The PDK used here is IHP SG13G2 with a modified .lib file: the timing, capacitance and power values were changed, while the .lef, .gds and wire RC files are unchanged. All results below are for the modified .lib, and differ from what the original PDK gives.

<file path="config.mk">
export PLATFORM = ihp-sg13g2
export DESIGN_NAME = operand_stage_n
export DESIGN_NICKNAME = d
export VERILOG_FILES = /design/src/rtl/operand_stage_n.sv
export SDC_FILE = /design/constraint.sdc
export NUM_CORES = 1
export LEC_CHECK = 0
export ABC_AREA = 1
export BUFFER_PORTS_ARGS = -buffer_cell sg13g2_buf_2
export CAP_MARGIN = 20
export CORE_MARGIN = 17
export CORE_UTILIZATION = 40
export CTS_BUF_LIST = sg13g2_buf_8
export DETAILED_ROUTE_END_ITERATION = 10
export HOLD_SLACK_MARGIN = 0.12
export LIB_FILES = /design/modified/sg13g2_stdcell_typ_1p20V_25C.lib
export PLACE_DENSITY_LB_ADDON = 0.3
export SKIP_LAST_GASP = 1
export SLEW_MARGIN = 20
export SYNTH_ARGS = -nofsm -noshare
export SYNTH_HDL_FRONTEND = slang
export SYNTH_SLANG_ARGS = --single-unit
</file>
<file path="constraint.sdc">
create_clock -name clk -period 1.2 [get_ports clk]
set_clock_uncertainty 0.15 [all_clocks]
set_input_delay 0.12 -clock clk [delete_from_list [all_inputs] [get_ports clk]]
set_output_delay 0.12 -clock clk [all_outputs]
set_load 0.005 [all_outputs]
</file>
<file path="src/rtl/operand_stage_n.sv">
// operand_stage_n: N-lane operand-fetch stage registering decode fields and source operand values
// Build option: define OPERAND_WB_BYPASS_EN to enable capture-time writeback bypass and hold-time snoop.
// Ports:
//   clk, rst                      clock, synchronous active-high reset
//   stall_i, flush_i              per-lane hold / kill
//   dec_*_i                       decoded instruction fields per lane (rs1..rs3 order within a lane)
//   rf_raddr_o / rf_rdata_i       register file read addresses (= dec_rs_i) and combinational read data
//   wb_valid_i/wb_rd_i/wb_value_i writeback ports (highest index wins)
//   op_*_o                        registered operands and pass-through fields toward execute
module operand_stage_n #(
    parameter int LANES     = 2,
    parameter int XLEN      = 64,
    parameter int NUM_WB    = 2,
    parameter int SID_W     = 5,
    parameter int PAYLOAD_W = 24
) (
    input  logic                         clk,
    input  logic                         rst,
    input  logic [LANES-1:0]             stall_i,
    input  logic [LANES-1:0]             flush_i,
    input  logic [LANES-1:0]             dec_valid_i,
    input  logic [3*LANES-1:0]           dec_rs_valid_i,
    input  logic [15*LANES-1:0]          dec_rs_i,
    input  logic [PAYLOAD_W*LANES-1:0]   dec_payload_i,
    input  logic [SID_W*LANES-1:0]       dec_sid_i,
    output logic [15*LANES-1:0]          rf_raddr_o,
    input  logic [3*XLEN*LANES-1:0]      rf_rdata_i,
    input  logic [NUM_WB-1:0]            wb_valid_i,
    input  logic [5*NUM_WB-1:0]          wb_rd_i,
    input  logic [XLEN*NUM_WB-1:0]       wb_value_i,
    output logic [LANES-1:0]             op_valid_pre_o,
    output logic [LANES-1:0]             op_valid_o,
    output logic [3*LANES-1:0]           op_rs_valid_o,
    output logic [15*LANES-1:0]          op_rs_o,
    output logic [3*XLEN*LANES-1:0]      op_rs_value_o,
    output logic [PAYLOAD_W*LANES-1:0]   op_payload_o,
    output logic [SID_W*LANES-1:0]       op_sid_o
);
    logic [LANES-1:0]           valid_q, valid_d;
    logic [3*LANES-1:0]         rs_valid_q, rs_valid_d;
    logic [15*LANES-1:0]        rs_q, rs_d;
    logic [3*XLEN*LANES-1:0]    value_q, value_d;
    logic [PAYLOAD_W*LANES-1:0] payload_q, payload_d;
    logic [SID_W*LANES-1:0]     sid_q, sid_d;
`ifndef OPERAND_WB_BYPASS_EN
    logic unused_wb;
    assign unused_wb = ^{wb_valid_i, wb_rd_i, wb_value_i};
`endif
    // Flush behaves as a hold that also drops valid, so held values keep snooping.
    always_comb begin
        valid_d    = valid_q;
        rs_valid_d = rs_valid_q;
        rs_d       = rs_q;
        value_d    = value_q;
        payload_d  = payload_q;
        sid_d      = sid_q;
        for (int l = 0; l < LANES; l++) begin
            if (stall_i[l] || flush_i[l]) begin
                valid_d[l] = valid_q[l] & ~flush_i[l];
`ifdef OPERAND_WB_BYPASS_EN
                for (int j = 0; j < 3; j++)
                    for (int w = 0; w < NUM_WB; w++)
                        if (wb_valid_i[w] && rs_q[(l*3+j)*5 +: 5] != 5'd0 && wb_rd_i[w*5 +: 5] == rs_q[(l*3+j)*5 +: 5])
                            value_d[(l*3+j)*XLEN +: XLEN] = wb_value_i[w*XLEN +: XLEN];
`endif
            end else begin
                valid_d[l]                       = dec_valid_i[l];
                rs_valid_d[l*3 +: 3]             = dec_rs_valid_i[l*3 +: 3];
                rs_d[l*15 +: 15]                 = dec_rs_i[l*15 +: 15];
                payload_d[l*PAYLOAD_W +: PAYLOAD_W] = dec_payload_i[l*PAYLOAD_W +: PAYLOAD_W];
                sid_d[l*SID_W +: SID_W]          = dec_sid_i[l*SID_W +: SID_W];
                for (int j = 0; j < 3; j++) begin
                    value_d[(l*3+j)*XLEN +: XLEN] = rf_rdata_i[(l*3+j)*XLEN +: XLEN];
`ifdef OPERAND_WB_BYPASS_EN
                    for (int w = 0; w < NUM_WB; w++)
                        if (wb_valid_i[w] && wb_rd_i[w*5 +: 5] == dec_rs_i[(l*3+j)*5 +: 5])
                            value_d[(l*3+j)*XLEN +: XLEN] = wb_value_i[w*XLEN +: XLEN];
`endif
                    if (dec_rs_i[(l*3+j)*5 +: 5] == 5'd0)
                        value_d[(l*3+j)*XLEN +: XLEN] = '0;
                end
            end
        end
    end
    always_ff @(posedge clk) begin
        if (rst) begin
            valid_q    <= '0;
            rs_valid_q <= '0;
            rs_q       <= '0;
            value_q    <= '0;
            payload_q  <= '0;
            sid_q      <= '0;
        end else begin
            valid_q    <= valid_d;
            rs_valid_q <= rs_valid_d;
            rs_q       <= rs_d;
            value_q    <= value_d;
            payload_q  <= payload_d;
            sid_q      <= sid_d;
        end
    end
    assign rf_raddr_o     = dec_rs_i;
    assign op_valid_pre_o = valid_q;
    assign op_valid_o     = valid_q & ~stall_i & ~flush_i;
    assign op_rs_valid_o  = rs_valid_q;
    assign op_rs_o        = rs_q;
    assign op_rs_value_o  = value_q;
    assign op_payload_o   = payload_q;
    assign op_sid_o       = sid_q;
endmodule

</file>
<file path="ihp-sg13g2_excerpts/config.mk">
# From ihp-sg13g2/config.mk (excerpt)
# The design's config.mk overrides what is set with ?=.
export DONT_USE_CELLS += \
sg13g2_lgcp_1 \
sg13g2_sighold \
sg13g2_slgcp_1 \
sg13g2_dfrbp_2
export CORE_MARGIN ?= 17.5
export PLACE_DENSITY ?= 0.65
export MIN_ROUTING_LAYER    ?= Metal2
export MAX_ROUTING_LAYER    ?= Metal5
</file>
<file path="ihp-sg13g2_excerpts/tech.lef">
# From ihp-sg13g2/lef/sg13g2_tech.lef (excerpt)
LAYER Metal2
  TYPE ROUTING ;
  DIRECTION VERTICAL ;
  PITCH 0.48 ;
  WIDTH 0.20 ;
END Metal2
LAYER Metal3
  TYPE ROUTING ;
  DIRECTION HORIZONTAL ;
  PITCH 0.42 ;
  WIDTH 0.20 ;
END Metal3
LAYER Metal4
  TYPE ROUTING ;
  DIRECTION VERTICAL ;
  PITCH 0.48 ;
  WIDTH 0.20 ;
END Metal4
LAYER Metal5
  TYPE ROUTING ;
  DIRECTION HORIZONTAL ;
  PITCH 0.42 ;
  WIDTH 0.20 ;
END Metal5
# From ihp-sg13g2/lef/sg13g2_stdcell.lef (excerpt)
SITE CoreSite
  CLASS CORE ;
  SIZE 0.48 BY 3.78 ;
END CoreSite
</file>
<file path="ihp-sg13g2_excerpts/setRC.tcl">
# From ihp-sg13g2/setRC.tcl (excerpt)
# Resistance in kohm and capacitance in pF, per um of wire. Final timing uses extracted values instead.
set_layer_rc -layer Metal2 -resistance 2.53519E-03 -capacitance 1.69121E-04
set_layer_rc -layer Metal3 -resistance 1.54329E-03 -capacitance 1.82832E-04
set_layer_rc -layer Metal4 -resistance 6.31424E-04 -capacitance 1.66454E-04
set_layer_rc -layer Metal5 -resistance 6.84051E-04 -capacitance 8.57431E-05
set_wire_rc -signal -resistance 2.07259E-03 -capacitance 1.73072E-04
set_wire_rc -clock -resistance 2.48603E-03 -capacitance 1.44812E-04
</file>
<file path="ihp-sg13g2_excerpts/modified/cells.lib">
/* Modified .lib (not the original IHP SG13G2 values) */
/* An excerpt, not the whole library; the values are the modified ones that the flow read. It holds,
   for a selection of cell families, the type with the most total area after synthesis (run 1). Some
   cells of the worst setup path after synthesis (run 1) are included. Some of that path's arcs have
   their delay table, with only the index points near the path's slews and loads. The other tables
   are samples, cut to their first index points. Everything else is left out. */
/* /design/modified/sg13g2_stdcell_typ_1p20V_25C.lib (modified) */
library (sg13g2_stdcell_typ_1p20V_25C) {
  delay_model : table_lookup;
  capacitive_load_unit (1,pf);
  leakage_power_unit : "1pW";
  time_unit : "1ns";
  voltage_unit : "1V";
  nom_voltage : 1.2;
  power_lut_template (POWER_7x7ds1) {
    variable_1 : input_transition_time;
    variable_2 : total_output_net_capacitance;
  }
  lu_table_template (TIMING_DELAY_7x7ds1) {
    variable_1 : input_net_transition;
    variable_2 : total_output_net_capacitance;
  }
  power_lut_template (passive_POWER_7x1ds1) {
    variable_1 : input_transition_time;
  }
  cell (sg13g2_buf_16) {
    area : 45.36;
    cell_leakage_power : 706.549;
    pin (X) {
      direction : "output";
      function : "A";
      timing () {
        related_pin : "A";
        timing_sense : positive_unate;
        timing_type : combinational;
        cell_rise (TIMING_DELAY_7x7ds1) {
          index_1 ("0.0186, 0.0966");
          index_2 ("0.001, 0.3744, 0.624");
          values ( \
            "0.0777977, 0.180619, 0.241864", \
            "0.130118, 0.234599, 0.295714" \
          );
        }
      }
    }
    pin (A) {
      direction : "input";
      capacitance : 0.0144924;
    }
  }
  cell (sg13g2_dfrbpq_1) {
    area : 48.9888;
    cell_leakage_power : 362.466;
    pin (Q) {
      direction : "output";
      function : "IQ";
      timing () {
        related_pin : "CLK";
        timing_sense : non_unate;
        timing_type : rising_edge;
        cell_rise (TIMING_DELAY_7x7ds1) {
          index_1 ("0.0186, 0.0966");
          index_2 ("0.001, 0.0234");
          values ( \
            "0.223526, 0.316825", \
            "0.277253, 0.371374" \
          );
        }
      }
    }
    pin (CLK) {
      direction : "input";
      capacitance : 0.00235423;
      internal_power () {
        rise_power (passive_POWER_7x1ds1) {
          index_1 ("0.0186, 0.0966");
          values ( \
            "0.00695948, 0.00671611" \
          );
        }
      }
    }
    pin (D) {
      direction : "input";
      capacitance : 0.00120668;
    }
    pin (RESET_B) {
      direction : "input";
      capacitance : 0.00432366;
    }
    ff (IQ,IQN) {
      clear : "RESET_B'";
      clocked_on : "CLK";
      next_state : "D";
    }
  }
  cell (sg13g2_inv_2) {
    area : 7.2576;
    cell_leakage_power : 45.3442;
    pin (Y) {
      direction : "output";
      function : "!(A)";
      timing () {
        related_pin : "A";
        timing_sense : negative_unate;
        timing_type : combinational;
        cell_rise (TIMING_DELAY_7x7ds1) {
          index_1 ("0.0186, 0.0966, 0.174");
          index_2 ("0.001, 0.0468");
          values ( \
            "0.0160936, 0.0758719", \
            "0.0302971, 0.114044", \
            "0.0371939, 0.144095" \
          );
        }
      }
    }
    pin (A) {
      direction : "input";
      capacitance : 0.00419941;
    }
  }
  cell (sg13g2_nand2_1) {
    area : 7.2576;
    cell_leakage_power : 36.5605;
    pin (Y) {
      direction : "output";
      function : "!(A*B)";
      internal_power () {
        related_pin : "B";
        rise_power (POWER_7x7ds1) {
          index_1 ("0.0186, 0.0966");
          index_2 ("0.001, 0.0234, 0.039");
          values ( \
            "0.00178388, 0.0019188, 0.00189623", \
            "0.00164437, 0.00179431, 0.00179907" \
          );
        }
      }
    }
    pin (A) {
      direction : "input";
      capacitance : 0.00245304;
    }
    pin (B) {
      direction : "input";
      capacitance : 0.0025314;
    }
  }
  cell (sg13g2_nand2_2) {
    area : 10.8864;
    pin (Y) {
      direction : "output";
      function : "!(A*B)";
      timing () {
        related_pin : "B";
        timing_sense : negative_unate;
        timing_type : combinational;
        cell_fall (TIMING_DELAY_7x7ds1) {
          index_1 ("0.0186, 0.0966, 0.174");
          index_2 ("0.001, 0.0468");
          values ( \
            "0.0301858, 0.119867", \
            "0.0516199, 0.153138", \
            "0.0636537, 0.181533" \
          );
        }
      }
    }
    pin (A) {
      direction : "input";
      capacitance : 0.00475288;
    }
    pin (B) {
      direction : "input";
      capacitance : 0.00485616;
    }
  }
  cell (sg13g2_nor2_2) {
    area : 10.8864;
    cell_leakage_power : 86.2477;
    pin (Y) {
      direction : "output";
      function : "!(A+B)";
      timing () {
        related_pin : "A";
        timing_sense : negative_unate;
        timing_type : combinational;
        cell_rise (TIMING_DELAY_7x7ds1) {
          index_1 ("0.0186, 0.0966, 0.174");
          index_2 ("0.001, 0.0234");
          values ( \
            "0.0397885, 0.107265", \
            "0.0633554, 0.138267", \
            "0.0753363, 0.162337" \
          );
        }
      }
      timing () {
        related_pin : "B";
        timing_sense : negative_unate;
        timing_type : combinational;
        cell_rise (TIMING_DELAY_7x7ds1) {
          index_1 ("0.0186, 0.0966, 0.174");
          index_2 ("0.001, 0.0234, 0.039");
          values ( \
            "0.0313715, 0.10031, 0.146425", \
            "0.0521007, 0.134574, 0.181724", \
            "0.0627675, 0.163229, 0.214549" \
          );
        }
      }
      internal_power () {
        related_pin : "B";
        rise_power (POWER_7x7ds1) {
          index_1 ("0.0186, 0.0966");
          index_2 ("0.001, 0.0234, 0.039");
          values ( \
            "0.00323173, 0.00384641, 0.00392181", \
            "0.00319501, 0.0034139, 0.00349961" \
          );
        }
      }
    }
    pin (A) {
      direction : "input";
      capacitance : 0.00551315;
    }
    pin (B) {
      direction : "input";
      capacitance : 0.0053241;
    }
  }
  cell (sg13g2_tiehi) {
    area : 7.2576;
    cell_leakage_power : 23.8071;
    pin (L_HI) {
      direction : "output";
      function : "1";
    }
  }
}
</file>
# results with the modified .lib
Use of the excerpt's cells after synthesis (run 1) --
Cells by type:
- dfrbpq_1 | count 480, total area 23514.6 µm²
- nor2_2 | count 744, total area 8099.5 µm²
- nand2_1 | count 790, total area 5733.5 µm²
- buf_16 | count 102, total area 4626.7 µm²
- nand2_2 | count 362, total area 3940.9 µm²
- inv_2 | count 362, total area 2627.3 µm²
- tiehi | count 1, total area 7.3 µm²
- other types (12) | count 500, total area 5733.5 µm²
- total | count 3341, total area 54283.2 µm²

Cell delays on the worst setup path before layout (run 1) --
OpenSTA, ideal clock, no wires.
Launch: kind input port to flip-flop, input arrival 0.1200 ns
Arcs:
- nor2_2 | timing arc A -> Y, edge in and out fall -> rise, input transition 0.0000 ns, fanout 1, load capacitance 0.0147 pF, arc delay 0.0745 ns, arrival at the output 0.1945 ns
- buf_16 | timing arc A -> X, edge in and out rise -> rise, input transition 0.0770 ns, fanout 8, load capacitance 0.1043 pF, arc delay 0.1458 ns, arrival at the output 0.3402 ns
- buf_16 | timing arc A -> X, edge in and out rise -> rise, input transition 0.0581 ns, fanout 7, load capacitance 0.1032 pF, arc delay 0.1326 ns, arrival at the output 0.4728 ns
- buf_16 | timing arc A -> X, edge in and out rise -> rise, input transition 0.0567 ns, fanout 10, load capacitance 0.0546 pF, arc delay 0.1182 ns, arrival at the output 0.5911 ns
- nor2_2 | timing arc B -> Y, edge in and out rise -> fall, input transition 0.0405 ns, fanout 1, load capacitance 0.0052 pF, arc delay 0.0316 ns, arrival at the output 0.6227 ns
- nor2_2 | timing arc B -> Y, edge in and out fall -> rise, input transition 0.0307 ns, fanout 1, load capacitance 0.0051 pF, arc delay 0.0475 ns, arrival at the output 0.6702 ns
- nand2_2 | timing arc B -> Y, edge in and out rise -> fall, input transition 0.0451 ns, fanout 1, load capacitance 0.0041 pF, arc delay 0.0439 ns, arrival at the output 0.7140 ns
- inv_2 | timing arc A -> Y, edge in and out fall -> rise, input transition 0.0250 ns, fanout 1, load capacitance 0.0012 pF, arc delay 0.0175 ns, arrival at the output 0.7316 ns
End of the path: arrival time 0.7316 ns, data required time 0.8891 ns, setup slack 0.1575 ns

# results with the modified .lib
==> results.sh, run 1 <==
export IMPL_min_delay_path_class="in -> reg"
export IMPL_place_congestion=0.636
export IMPL_finalNonFillerCells=6280
export IMPL_synth_most_common_cell="nand2_1"
export IMPL_crit_type="reg -> out"
export IMPL_cp_start_kind="register"
export IMPL_fin_crit_sh=1.17
export IMPL_min_to="op_rs_o[18]"
export IMPL_drc_errors=0
export IMPL_clkSlewWorstSetupHoldPaths_ps=50
export IMPL_drt_initial_drc_count=2458
export IMPL_via_per_inst=4.98
export IMPL_clk_latency_ps=530
export IMPL_dp_cells=5064
export IMPL_route_metal3_wl_mm=71.3
export IMPL_synthTopCellsByArea="dfrbpq_1, nor2_2, nand2_1"
export IMPL_max_cap_viol_count=0
export IMPL_setup_violations=329
export IMPL_fin_ws_ps=-209
export IMPL_cts_buffers=78
export IMPL_syn2layout_area_growth_pct=54.8
export IMPL_antenna_left=0
export IMPL_ys_warn_count=1
export IMPL_diodes=0
export IMPL_hp_start="flush_i[1]"
export IMPL_status="complete, but fails checks"
export IMPL_cp_slowest_stage_delay_ps=310
export IMPL_port_buffers=997
export IMPL_cts_root_buf="buf_8"
export IMPL_n_fill_cell=6389
export IMPL_synthTopCellsByCount="nand2_1, nor2_2, dfrbpq_1"
export IMPL_grt_max_degree=17
export IMPL_p_leak_nw=1800
export IMPL_rows=96
export IMPL_drive_gt1_frac=0.512
export IMPL_drv_fanout=1
export IMPL_route_vias_total=31248
export IMPL_rrSetupSlack_ps=110
export IMPL_finalMaxSlewViolations=0
export IMPL_power_density_mw_per_mm2=337
export IMPL_rsz0062_at_grt="yes"
export IMPL_end_kind="output pin"
export IMPL_drt_wl_total_mm=177
export IMPL_ir_drop_mv=12.3
export IMPL_required_ps=930
export IMPL_holdWs_ps=73.3
export IMPL_routed_top_layer="Metal5"
export IMPL_clock_fmax_ghz=0.710
export IMPL_ys_ff_latch=480
export IMPL_dieHeight_um=402
export IMPL_wl_per_cell_um=28.1
export IMPL_ys_types=19
export IMPL_dr_wl_metal4_mm=14.4
export IMPL_dieArea_sq_mm=0.162
export IMPL_tightest_slew_ps=358
export IMPL_grtUsageTotal=0.127
export IMPL_cp_slowest_cell="dfrbpq_2"
export IMPL_relSlewSlack=0.857
export IMPL_nets=6900
export IMPL_syn_inst=3341
export IMPL_cts_buffer_depth=3
export IMPL_synth_largest_area_cell="dfrbpq_1"
export IMPL_htreeDepth=4
export IMPL_nWellTaps=0
export IMPL_grt_pass1_wl_mm=233
export IMPL_finalHoldViolCount=0
export IMPL_critPathArrivalTime_ps=1140
export IMPL_grt_overflow=0
export IMPL_cts_tree="built"
export IMPL_wl_metal2_mm=90.6
export IMPL_dr_pass1_iters=5
export IMPL_num_io_pins=1138
export IMPL_cts_sinks=480
export IMPL_initial_core_util=0.407
export IMPL_grt_pass1_vias=29788
export IMPL_violations="fanout limit, setup timing"
export IMPL_seq_area_frac_synth=0.433
export IMPL_reg2reg_from="op_rs_value_o[383]"
export IMPL_layout_min_cycle_time_ps=1410
export IMPL_avgSynthCellArea_sq_um=16.2
export IMPL_syn_area_sq_mm=0.0543
export IMPL_synth_top_area_share=0.433
export IMPL_die_x_um=402
export IMPL_critPathMaxFanout=3
export IMPL_r2r_end="op_rs_value_o[383]"
export IMPL_synthFlopType="dfrbpq_1"
export IMPL_crit_path_cell_trace="buf_1, buf_2"
export IMPL_reg2reg_depth=6
export IMPL_coreArea_sq_mm=0.133
export IMPL_hpwl_mm=119
export IMPL_antenna_found_initial=1
export IMPL_crit_start="op_valid_pre_o[1]"
export IMPL_min_path_cells=6
==> final cells by class <==
| cell class | count | area [sq um] | share of cell area |
|---|---|---|---|
| clock buffer | 82 | 1930 | 0.0230 |
| clock inverter | 4 | 23.6 | 0.000281 |
| inverter | 392 | 2800 | 0.0333 |
| multi-input combinational | 2230 | 20900 | 0.249 |
| sequential | 480 | 24200 | 0.288 |
| tie | 480 | 3480 | 0.0415 |
| timing repair buffer | 2612 | 30700 | 0.365 |
==> worst max-delay path by stage <==
| stage | endpoint | depth (start not counted) |
|---|---|---|
| global route | op_valid_pre_o[1] | 2 |
| floorplan | op_rs_value_o[147] | 8 |
| finish | op_valid_pre_o[1] | 2 |
| global placement | op_rs_value_o[43] | 9 |
| detailed placement | op_payload_o[20] | 6 |
| CTS | op_valid_o[1] | 2 |
==> cells by family (layout without fill, tap and decap cells) <==
group	after synthesis	in the layout	synth area share
AND/OR/NAND/NOR	2230	2230	0.385
buffers and inverters	630	3090	0.182
flip-flops	480	480	0.433
other	1	480	0.000134
==> power by group <==
part / internal [W] / switching, W / total [W]
combinational: 0.00288 / 0.00330 / 0.00618
sequential: 0.0145 / 0.000453 / 0.0149
clock: 0.00312 / 0.00410 / 0.00722
total: 0.0205 / 0.00785 / 0.0283
==> flip-flops by register name (all words and copies together), names as in the netlist <==
name,flops
op_rs_value_o,384
op_payload_o,48
op_rs_o,30
op_sid_o,10
op_rs_valid_o,6
op_valid_pre_o,2
==> timing repair <==
item / 4_1_cts / 5_1_grt
pin swaps: 2 / 1
gates resized for setup: 536 / 171
setup endpoints to repair: 502 / 728
endpoints found under the hold margin: 480 / 77
setup buffers: 363 / 154
hold buffers: 540 / 74
==> stage by stage <==
| step | TNS [ps] | setup slack, ps | power (W) | utilization | area, sq um |
|---|---|---|---|---|---|
| 6_report | -8320 | -209 | 0.0283 | 0.630 | 84000 |
| 5_1_grt | -73990 | -376 | 0.0296 | 0.630 | 84000 |
| 4_1_cts | -56830 | -201 | 0.0277 | 0.602 | 80400 |
| 3_5_place_dp | -242330 | -734 | 0.0191 | 0.477 | 63600 |
| 3_3_place_gp | -242700 | -658 | 0.0190 | 0.477 | 63600 |
| 2_1_floorplan | 0 | 158 | 0.0176 | - | 57800 |
==> critical path: cells and delay by family, from the launching register on <==
| family | cells | cell delay, ps |
|---|---|---|
| buffers and inverters | 2 | 290 |
| flip-flops | 1 | 310 |
==> per-layer routing <==
metal   GRT usage  vias to the layer above
Metal1          -                    15463
Metal2      0.311                    14156
Metal3      0.195                     1582
Metal4     0.0128                       47
Metal5          0                        -
==> layout by cell type, fill, tap and decap left out, types with 67 or more instances in the layout <==
| cell | synthesis | routed |
|---|---|---|
| inv_2 | 362 | 363 |
| nand2_2 | 362 | 362 |
| dfrbpq_1 | 480 | 103 |
| nor2_2 | 744 | 744 |
| buf_8 | 78 | 349 |
| nor2_1 | 228 | 228 |
| dlygate4sd3_1 | 0 | 613 |
| nand2_1 | 790 | 790 |
| nor3_2 | 67 | 67 |
| tiehi | 1 | 480 |
| dfrbpq_2 | 0 | 377 |
| buf_2 | 2 | 931 |
| buf_1 | 30 | 783 |
Note: power is estimated with default switching activity, not from simulation.
==> run 2, diff against run 1 <==
--- a/config.mk
+++ b/config.mk
@@ -5,16 +5,16 @@
 export SDC_FILE = /design/constraint.sdc
 export NUM_CORES = 1
 export LEC_CHECK = 0
-export ABC_AREA = 1
 export BUFFER_PORTS_ARGS = -buffer_cell sg13g2_buf_2
 export CAP_MARGIN = 20
-export CORE_MARGIN = 17
-export CORE_UTILIZATION = 40
+export CORE_AREA = 17 17 373 376
 export CTS_BUF_LIST = sg13g2_buf_8
 export DETAILED_ROUTE_END_ITERATION = 10
+export DIE_AREA = 0 0 390 393
 export HOLD_SLACK_MARGIN = 0.12
 export LIB_FILES = /design/modified/sg13g2_stdcell_typ_1p20V_25C.lib
 export PLACE_DENSITY_LB_ADDON = 0.3
+export RECOVER_POWER = 25
 export SKIP_LAST_GASP = 1
 export SLEW_MARGIN = 20
 export SYNTH_ARGS = -nofsm -noshare
# results with the modified .lib
==> run 2 against run 1 <==
Against the previous run:
- the flow finishes with violations (hold timing, fanout limit, setup timing)
- area after synthesis is 18% lower
- flip-flop and latch count unchanged
- clock power decreased by 3%
- critical endpoint is now op_valid_o[0]
==> results.sh, run 2 <==
export IMPL_status="complete, but fails checks"
export IMPL_violations="hold timing, fanout limit, setup timing"
export IMPL_synthTopCellsByArea="dfrbpq_1, nand3b_1, o21ai_1"
export IMPL_crit_type="in -> out"
export IMPL_cts_root_buf="buf_8"
export IMPL_seq_area_frac_synth=0.527
export IMPL_drt_initial_drc_count=2143
export IMPL_diodes=0
export IMPL_cts_buffers=78
export IMPL_via_per_inst=5.43
export IMPL_drt_wl_total_mm=158
export IMPL_coreArea_sq_mm=0.126
export IMPL_htreeDepth=4
export IMPL_finalHoldViolCount=6
export IMPL_cp_start_kind="input pin"
export IMPL_relSlewSlack=0.857
export IMPL_hp_start="flush_i[1]"
export IMPL_clkSlewWorstSetupHoldPaths_ps=40
export IMPL_antenna_found_initial=0
export IMPL_required_ps=930
export IMPL_ir_drop_mv=7.19
export IMPL_drv_fanout=1
export IMPL_syn_inst=2222
export IMPL_dieArea_sq_mm=0.153
export IMPL_end_kind="output pin"
export IMPL_place_congestion=0.665
export IMPL_wl_per_cell_um=31.4
export IMPL_grtUsageTotal=0.123
export IMPL_route_vias_total=27371
export IMPL_fin_crit_sh=1.26
export IMPL_finalSetupTns_ps=-13680
export IMPL_dieHeight_um=393
export IMPL_synth_largest_area_cell="dfrbpq_1"
export IMPL_cts_tree="built"
export IMPL_place_ws_ps=-1030
export IMPL_min_path_cells=2
export IMPL_synthTopCellsByCount="nand3b_1, dfrbpq_1, o21ai_1"
export IMPL_critPathMaxFanout=8
export IMPL_cts_buffer_depth=3
export IMPL_grt_pass1_vias=26685
export IMPL_p_leak_nw=1800
export IMPL_rows=94
export IMPL_ys_types=17
export IMPL_critPathArrivalTime_ps=1240
export IMPL_largest_reg_flops=384
export IMPL_ys_ff_latch=480
export IMPL_cts_sinks=480
export IMPL_die_x_um=390
export IMPL_dp_cells=3991
export IMPL_final_common_cell="buf_2"
export IMPL_layout_min_cycle_time_ps=1510
export IMPL_place_area_sq_mm=0.0562
export IMPL_ys_warn_count=1
export IMPL_reg2reg_depth=4
export IMPL_drc_errors=0
export IMPL_port_buffers=997
export IMPL_clk_latency_ps=520
export IMPL_initial_core_util=0.353
export IMPL_finalMaxSlewViolations=0
export IMPL_rrSetupSlack_ps=20
export IMPL_synth_top_area_share=0.527
export IMPL_power_density_mw_per_mm2=351
export IMPL_syn2layout_area_growth_pct=63.7
export IMPL_r2r_end="op_rs_o[13]"
export IMPL_tightest_slew_ps=359
export IMPL_num_io_pins=1138
export IMPL_max_cap_viol_count=0
export IMPL_reg2reg_from="op_rs_o[13]"
export IMPL_fin_ws_ps=-312
export IMPL_hpwl_mm=115
export IMPL_avgSynthCellArea_sq_um=20.1
export IMPL_min_to="op_valid_pre_o[1]"
export IMPL_grt_max_degree=17
export IMPL_syn_area_sq_mm=0.0446
export IMPL_clock_fmax_ghz=0.661
export IMPL_holdWs_ps=-245
export IMPL_grt_pass1_wl_mm=214
export IMPL_setup_violations=355
export IMPL_rsz0062_at_grt="yes"
export IMPL_drive_gt1_frac=0.293
export IMPL_nets=5662
export IMPL_finalNonFillerCells=5042
export IMPL_layout_common_cells="buf_2, buf_1, nand3b_1"
export IMPL_min_delay_path_class="in -> reg"
export IMPL_synth_most_common_cell="nand3b_1"
export IMPL_grt_overflow=0
export IMPL_design_area_sq_mm=0.0731
export IMPL_synthFlopType="dfrbpq_1"
export IMPL_antenna_left=0
export IMPL_nWellTaps=0
export IMPL_dr_pass1_iters=5
==> run 2: cell types whose count changed in the layout (fill, tap and decap cells not counted), moves of 227 or more <==
cell      before  now
inv_2        363    3
nand2_1      790  188
nand2_2      362    0
nand3b_1       0  768
nor2_1       228    1
nor2_2       744    1
o21ai_1        0  384
==> run 2: what timing repair did <==
action	4_1_cts	5_1_grt
endpoints found under the hold margin	480	129
hold buffers	493	32
cloned	0	0
pin swaps	2	1
setup buffers	333	109
resized for setup	298	184
endpoints found under the setup margin	547	694
==> run 2: kinds of logic after synthesis <==
group / synth area share
compound gates: 0.0976
flops: 0.527
other cells: 0.000163
buf+inv: 0.121
simple gates: 0.254
==> run 2: report_power, final <==
part           internal, W  switching, W
clock network      0.00308       0.00394
registers           0.0142      0.000285
logic              0.00212       0.00200
==> run 2: cell type report <==
cell class              instances  area, sq um
multi-input cells            1458        15700
repair buffers               2538        28000
clock buffers                  81         1910
flip-flops and latches        480        24000
clock inverters                 5         32.7
fillers                      6438        53300
tie cells                     480         3480
==> run 2: stage by stage <==
stage	utilization	hold slack (ps)	power, W
after global routing	0.578	-330	0.0267
final	0.578	-245	0.0257
after CTS	0.559	-395	0.0253
after global placement	0.445	207	0.0173
after floorplan	-	44.4	0.0161
after detailed placement	0.445	201	0.0174
==> run 2: worst max path at each step <==
stage / depth (start not counted) / slack [ps] / startpoint / to
final: 7 / -310 / stall_i[0] / op_valid_o[0]
after CTS: 2 / -250 / op_valid_pre_o[0] / op_valid_o[0]
after floorplan: 7 / 50 / stall_i[1] / op_rs_value_o[214]
after detailed placement: 6 / -1030 / dec_rs_i[28] / op_rs_value_o[327]
after global routing: 2 / -390 / op_valid_pre_o[0] / op_valid_o[0]
after global placement: 6 / -980 / dec_rs_i[28] / op_rs_value_o[326]
==> run 2: layer usage <==
layer / vias to the layer above / routed length, um / track usage
Metal1: 13362 / - / -
Metal4: 42 / 9840 / 0.0110
Metal2: 12734 / 80400 / 0.298
Metal3: 1233 / 67500 / 0.195
Metal5: - / 661 / 0.00112
==> run 2: worst max-delay path, stage by stage <==
cell    delay, ps
buf_2         120
nor2_1        130
buf_8         150
buf_2         180
buf_2         200
and2_1        190
buf_2         150
==> run 3, diff against run 2 <==
--- a/config.mk
+++ b/config.mk
@@ -13,6 +13,7 @@
 export DIE_AREA = 0 0 390 393
 export HOLD_SLACK_MARGIN = 0.12
 export LIB_FILES = /design/modified/sg13g2_stdcell_typ_1p20V_25C.lib
+export MAX_ROUTING_LAYER = Metal4
 export PLACE_DENSITY_LB_ADDON = 0.3
 export RECOVER_POWER = 25
 export SKIP_LAST_GASP = 1
# results with the modified .lib
==> run 3 against run 2 <==
Against the previous run:
- the flow still finishes with violations (hold timing, fanout limit, setup timing)
- first-iteration DRC count shrank 2.7%
- non-clock buffer count down 2
- sequential power about the same
- combinational power about the same
- global-route usage is 4.7 points higher
- maximum frequency increased by 1.9%
- worst setup slack better by 27 ps
- wire length barely moved
- worst hold slack got worse by 21 ps
- sequential share of layout area about the same
- clock power barely moved
- flip-flop and latch count unchanged
- critical endpoint unchanged
==> results.sh, run 3 (synthesized netlist as in run 2, its figures left out) <==
export IMPL_grtUsageTotal=0.171
export IMPL_die_x_um=390
export IMPL_antenna_found_initial=0
export IMPL_ir_drop_mv=7.18
export IMPL_grt_pass1_wl_mm=215
export IMPL_drive_gt1_frac=0.293
export IMPL_antenna_left=0
export IMPL_fin_crit_sh=1.24
export IMPL_htreeDepth=4
export IMPL_num_io_pins=1138
export IMPL_cp_start_kind="input pin"
export IMPL_finalNonFillerCells=5040
export IMPL_wl_metal2_mm=80.0
export IMPL_coreArea_sq_mm=0.126
export IMPL_multiInputGateArea_sq_mm=0.0157
export IMPL_layout_min_cycle_time_ps=1480
export IMPL_finalHoldViolCount=6
export IMPL_tightest_slew_ps=342
export IMPL_clock_fmax_ghz=0.674
export IMPL_critPathArrivalTime_ps=1210
export IMPL_largest_reg_flops=384
export IMPL_rows=94
export IMPL_finalMaxSlewViolations=0
export IMPL_grt_pass1_vias=26987
export IMPL_hpwl_mm=115
export IMPL_place_congestion=0.845
export IMPL_syn2layout_area_growth_pct=63.6
export IMPL_critPathMaxFanout=8
export IMPL_nWellTaps=0
export IMPL_n_fill_cell=6449
export IMPL_status="complete, but fails checks"
export IMPL_route_vias_total=27390
export IMPL_rsz0062_at_grt="yes"
export IMPL_route_metal3_wl_mm=68.1
export IMPL_clk_latency_ps=520
export IMPL_nets=5660
export IMPL_drc_errors=0
export IMPL_required_ps=930
export IMPL_setup_violations=334
export IMPL_fin_ws_ps=-284
export IMPL_max_cap_viol_count=0
export IMPL_finalPower_w=0.0256
export IMPL_cts_root_buf="buf_8"
export IMPL_initial_core_util=0.353
export IMPL_wl_per_cell_um=31.4
export IMPL_dieHeight_um=393
export IMPL_crit_type="in -> out"
export IMPL_regArea_sq_mm=0.0240
export IMPL_dr_wl_metal4_mm=10.1
export IMPL_layout_common_cells="buf_2, buf_1, nand3b_1"
export IMPL_diodes=0
export IMPL_relSlewSlack=0.864
export IMPL_drt_initial_drc_count=2085
export IMPL_violations="hold timing, fanout limit, setup timing"
export IMPL_dp_cells=3991
export IMPL_cts_buffer_depth=3
export IMPL_end_kind="output pin"
export IMPL_cts_buffers=78
export IMPL_final_common_cell="buf_2"
export IMPL_grt_overflow=0
export IMPL_power_density_mw_per_mm2=351
export IMPL_fin_util=0.578
export IMPL_clkSlewWorstSetupHoldPaths_ps=40
export IMPL_dr_pass1_iters=5
export IMPL_drv_fanout=1
export IMPL_p_leak_nw=1800
export IMPL_drt_wl_total_mm=158
export IMPL_dieArea_sq_mm=0.153
export IMPL_port_buffers=997
export IMPL_cts_tree="built"
export IMPL_grt_max_degree=17
export IMPL_cts_sinks=480
export IMPL_holdWs_ps=-266
export IMPL_min_delay_path_class="in -> reg"
export IMPL_via_per_inst=5.43
## run 3: changes by cell type in the layout (fill, tap and decap cells not counted), sizes merged
cell	delta
dlygate4sd3	-2
## run 3: final cells by class
cell class	instances	area share
clock buffers	81	0.0262
multi-input cells	1458	0.215
tie cells	480	0.0477
clock inverters	5	0.000447
flip-flops and latches	480	0.328
repair buffers	2536	0.382
## run 3: final timing paths
check | start | endpoint | slack, ps | cells past startpoint
setup reg to reg | op_rs_o[13] | op_rs_o[13] | 40 | 4
setup / recovery | stall_i[0] | op_valid_o[0] | -280 | 7
hold reg to reg | op_rs_value_o[48] | op_rs_value_o[48] | 260 | 2
hold / removal | flush_i[1] | op_valid_pre_o[1] | -270 | 2
## run 3: worst max-delay path, stage by stage
cell and delay [ps]:
buf_2 120, nor2_1 120, buf_8 150, buf_2 170, buf_2 200, and2_1 190, buf_2 140
## run 3: through the flow
| step | instance area [sq um] | TNS, ps | setup slack [ps] |
|---|---|---|---|
| detailed placement | 56200 | -255940 | -1030 |
| floorplan | 48100 | 0 | 49.3 |
| CTS | 70700 | -32370 | -247 |
| global placement | 56200 | -240060 | -983 |
| finish | 73000 | -12500 | -284 |
| global route | 73000 | -74540 | -390 |
## run 3: power breakdown
part	total, W	switching, W	internal [W]
combinational	0.00412	0.00201	0.00211
sequential	0.0145	0.000283	0.0142
clock	0.00700	0.00392	0.00308
## run 3: what timing repair did
action	CTS	global route
gates resized for setup	298	184
hold buffers	493	30
setup buffers	333	109
hold endpoints to repair	480	127
endpoints found under the setup margin	547	688
pin swaps	2	1
## run 3: routing by layer
metal	part of all wire	vias to the layer above	track usage
Metal1	-	13366	-
Metal2	0.51	12844	0.297
Metal3	0.43	1180	0.196
Metal4	0.064	0	0.0127
Metal5	0	-	-
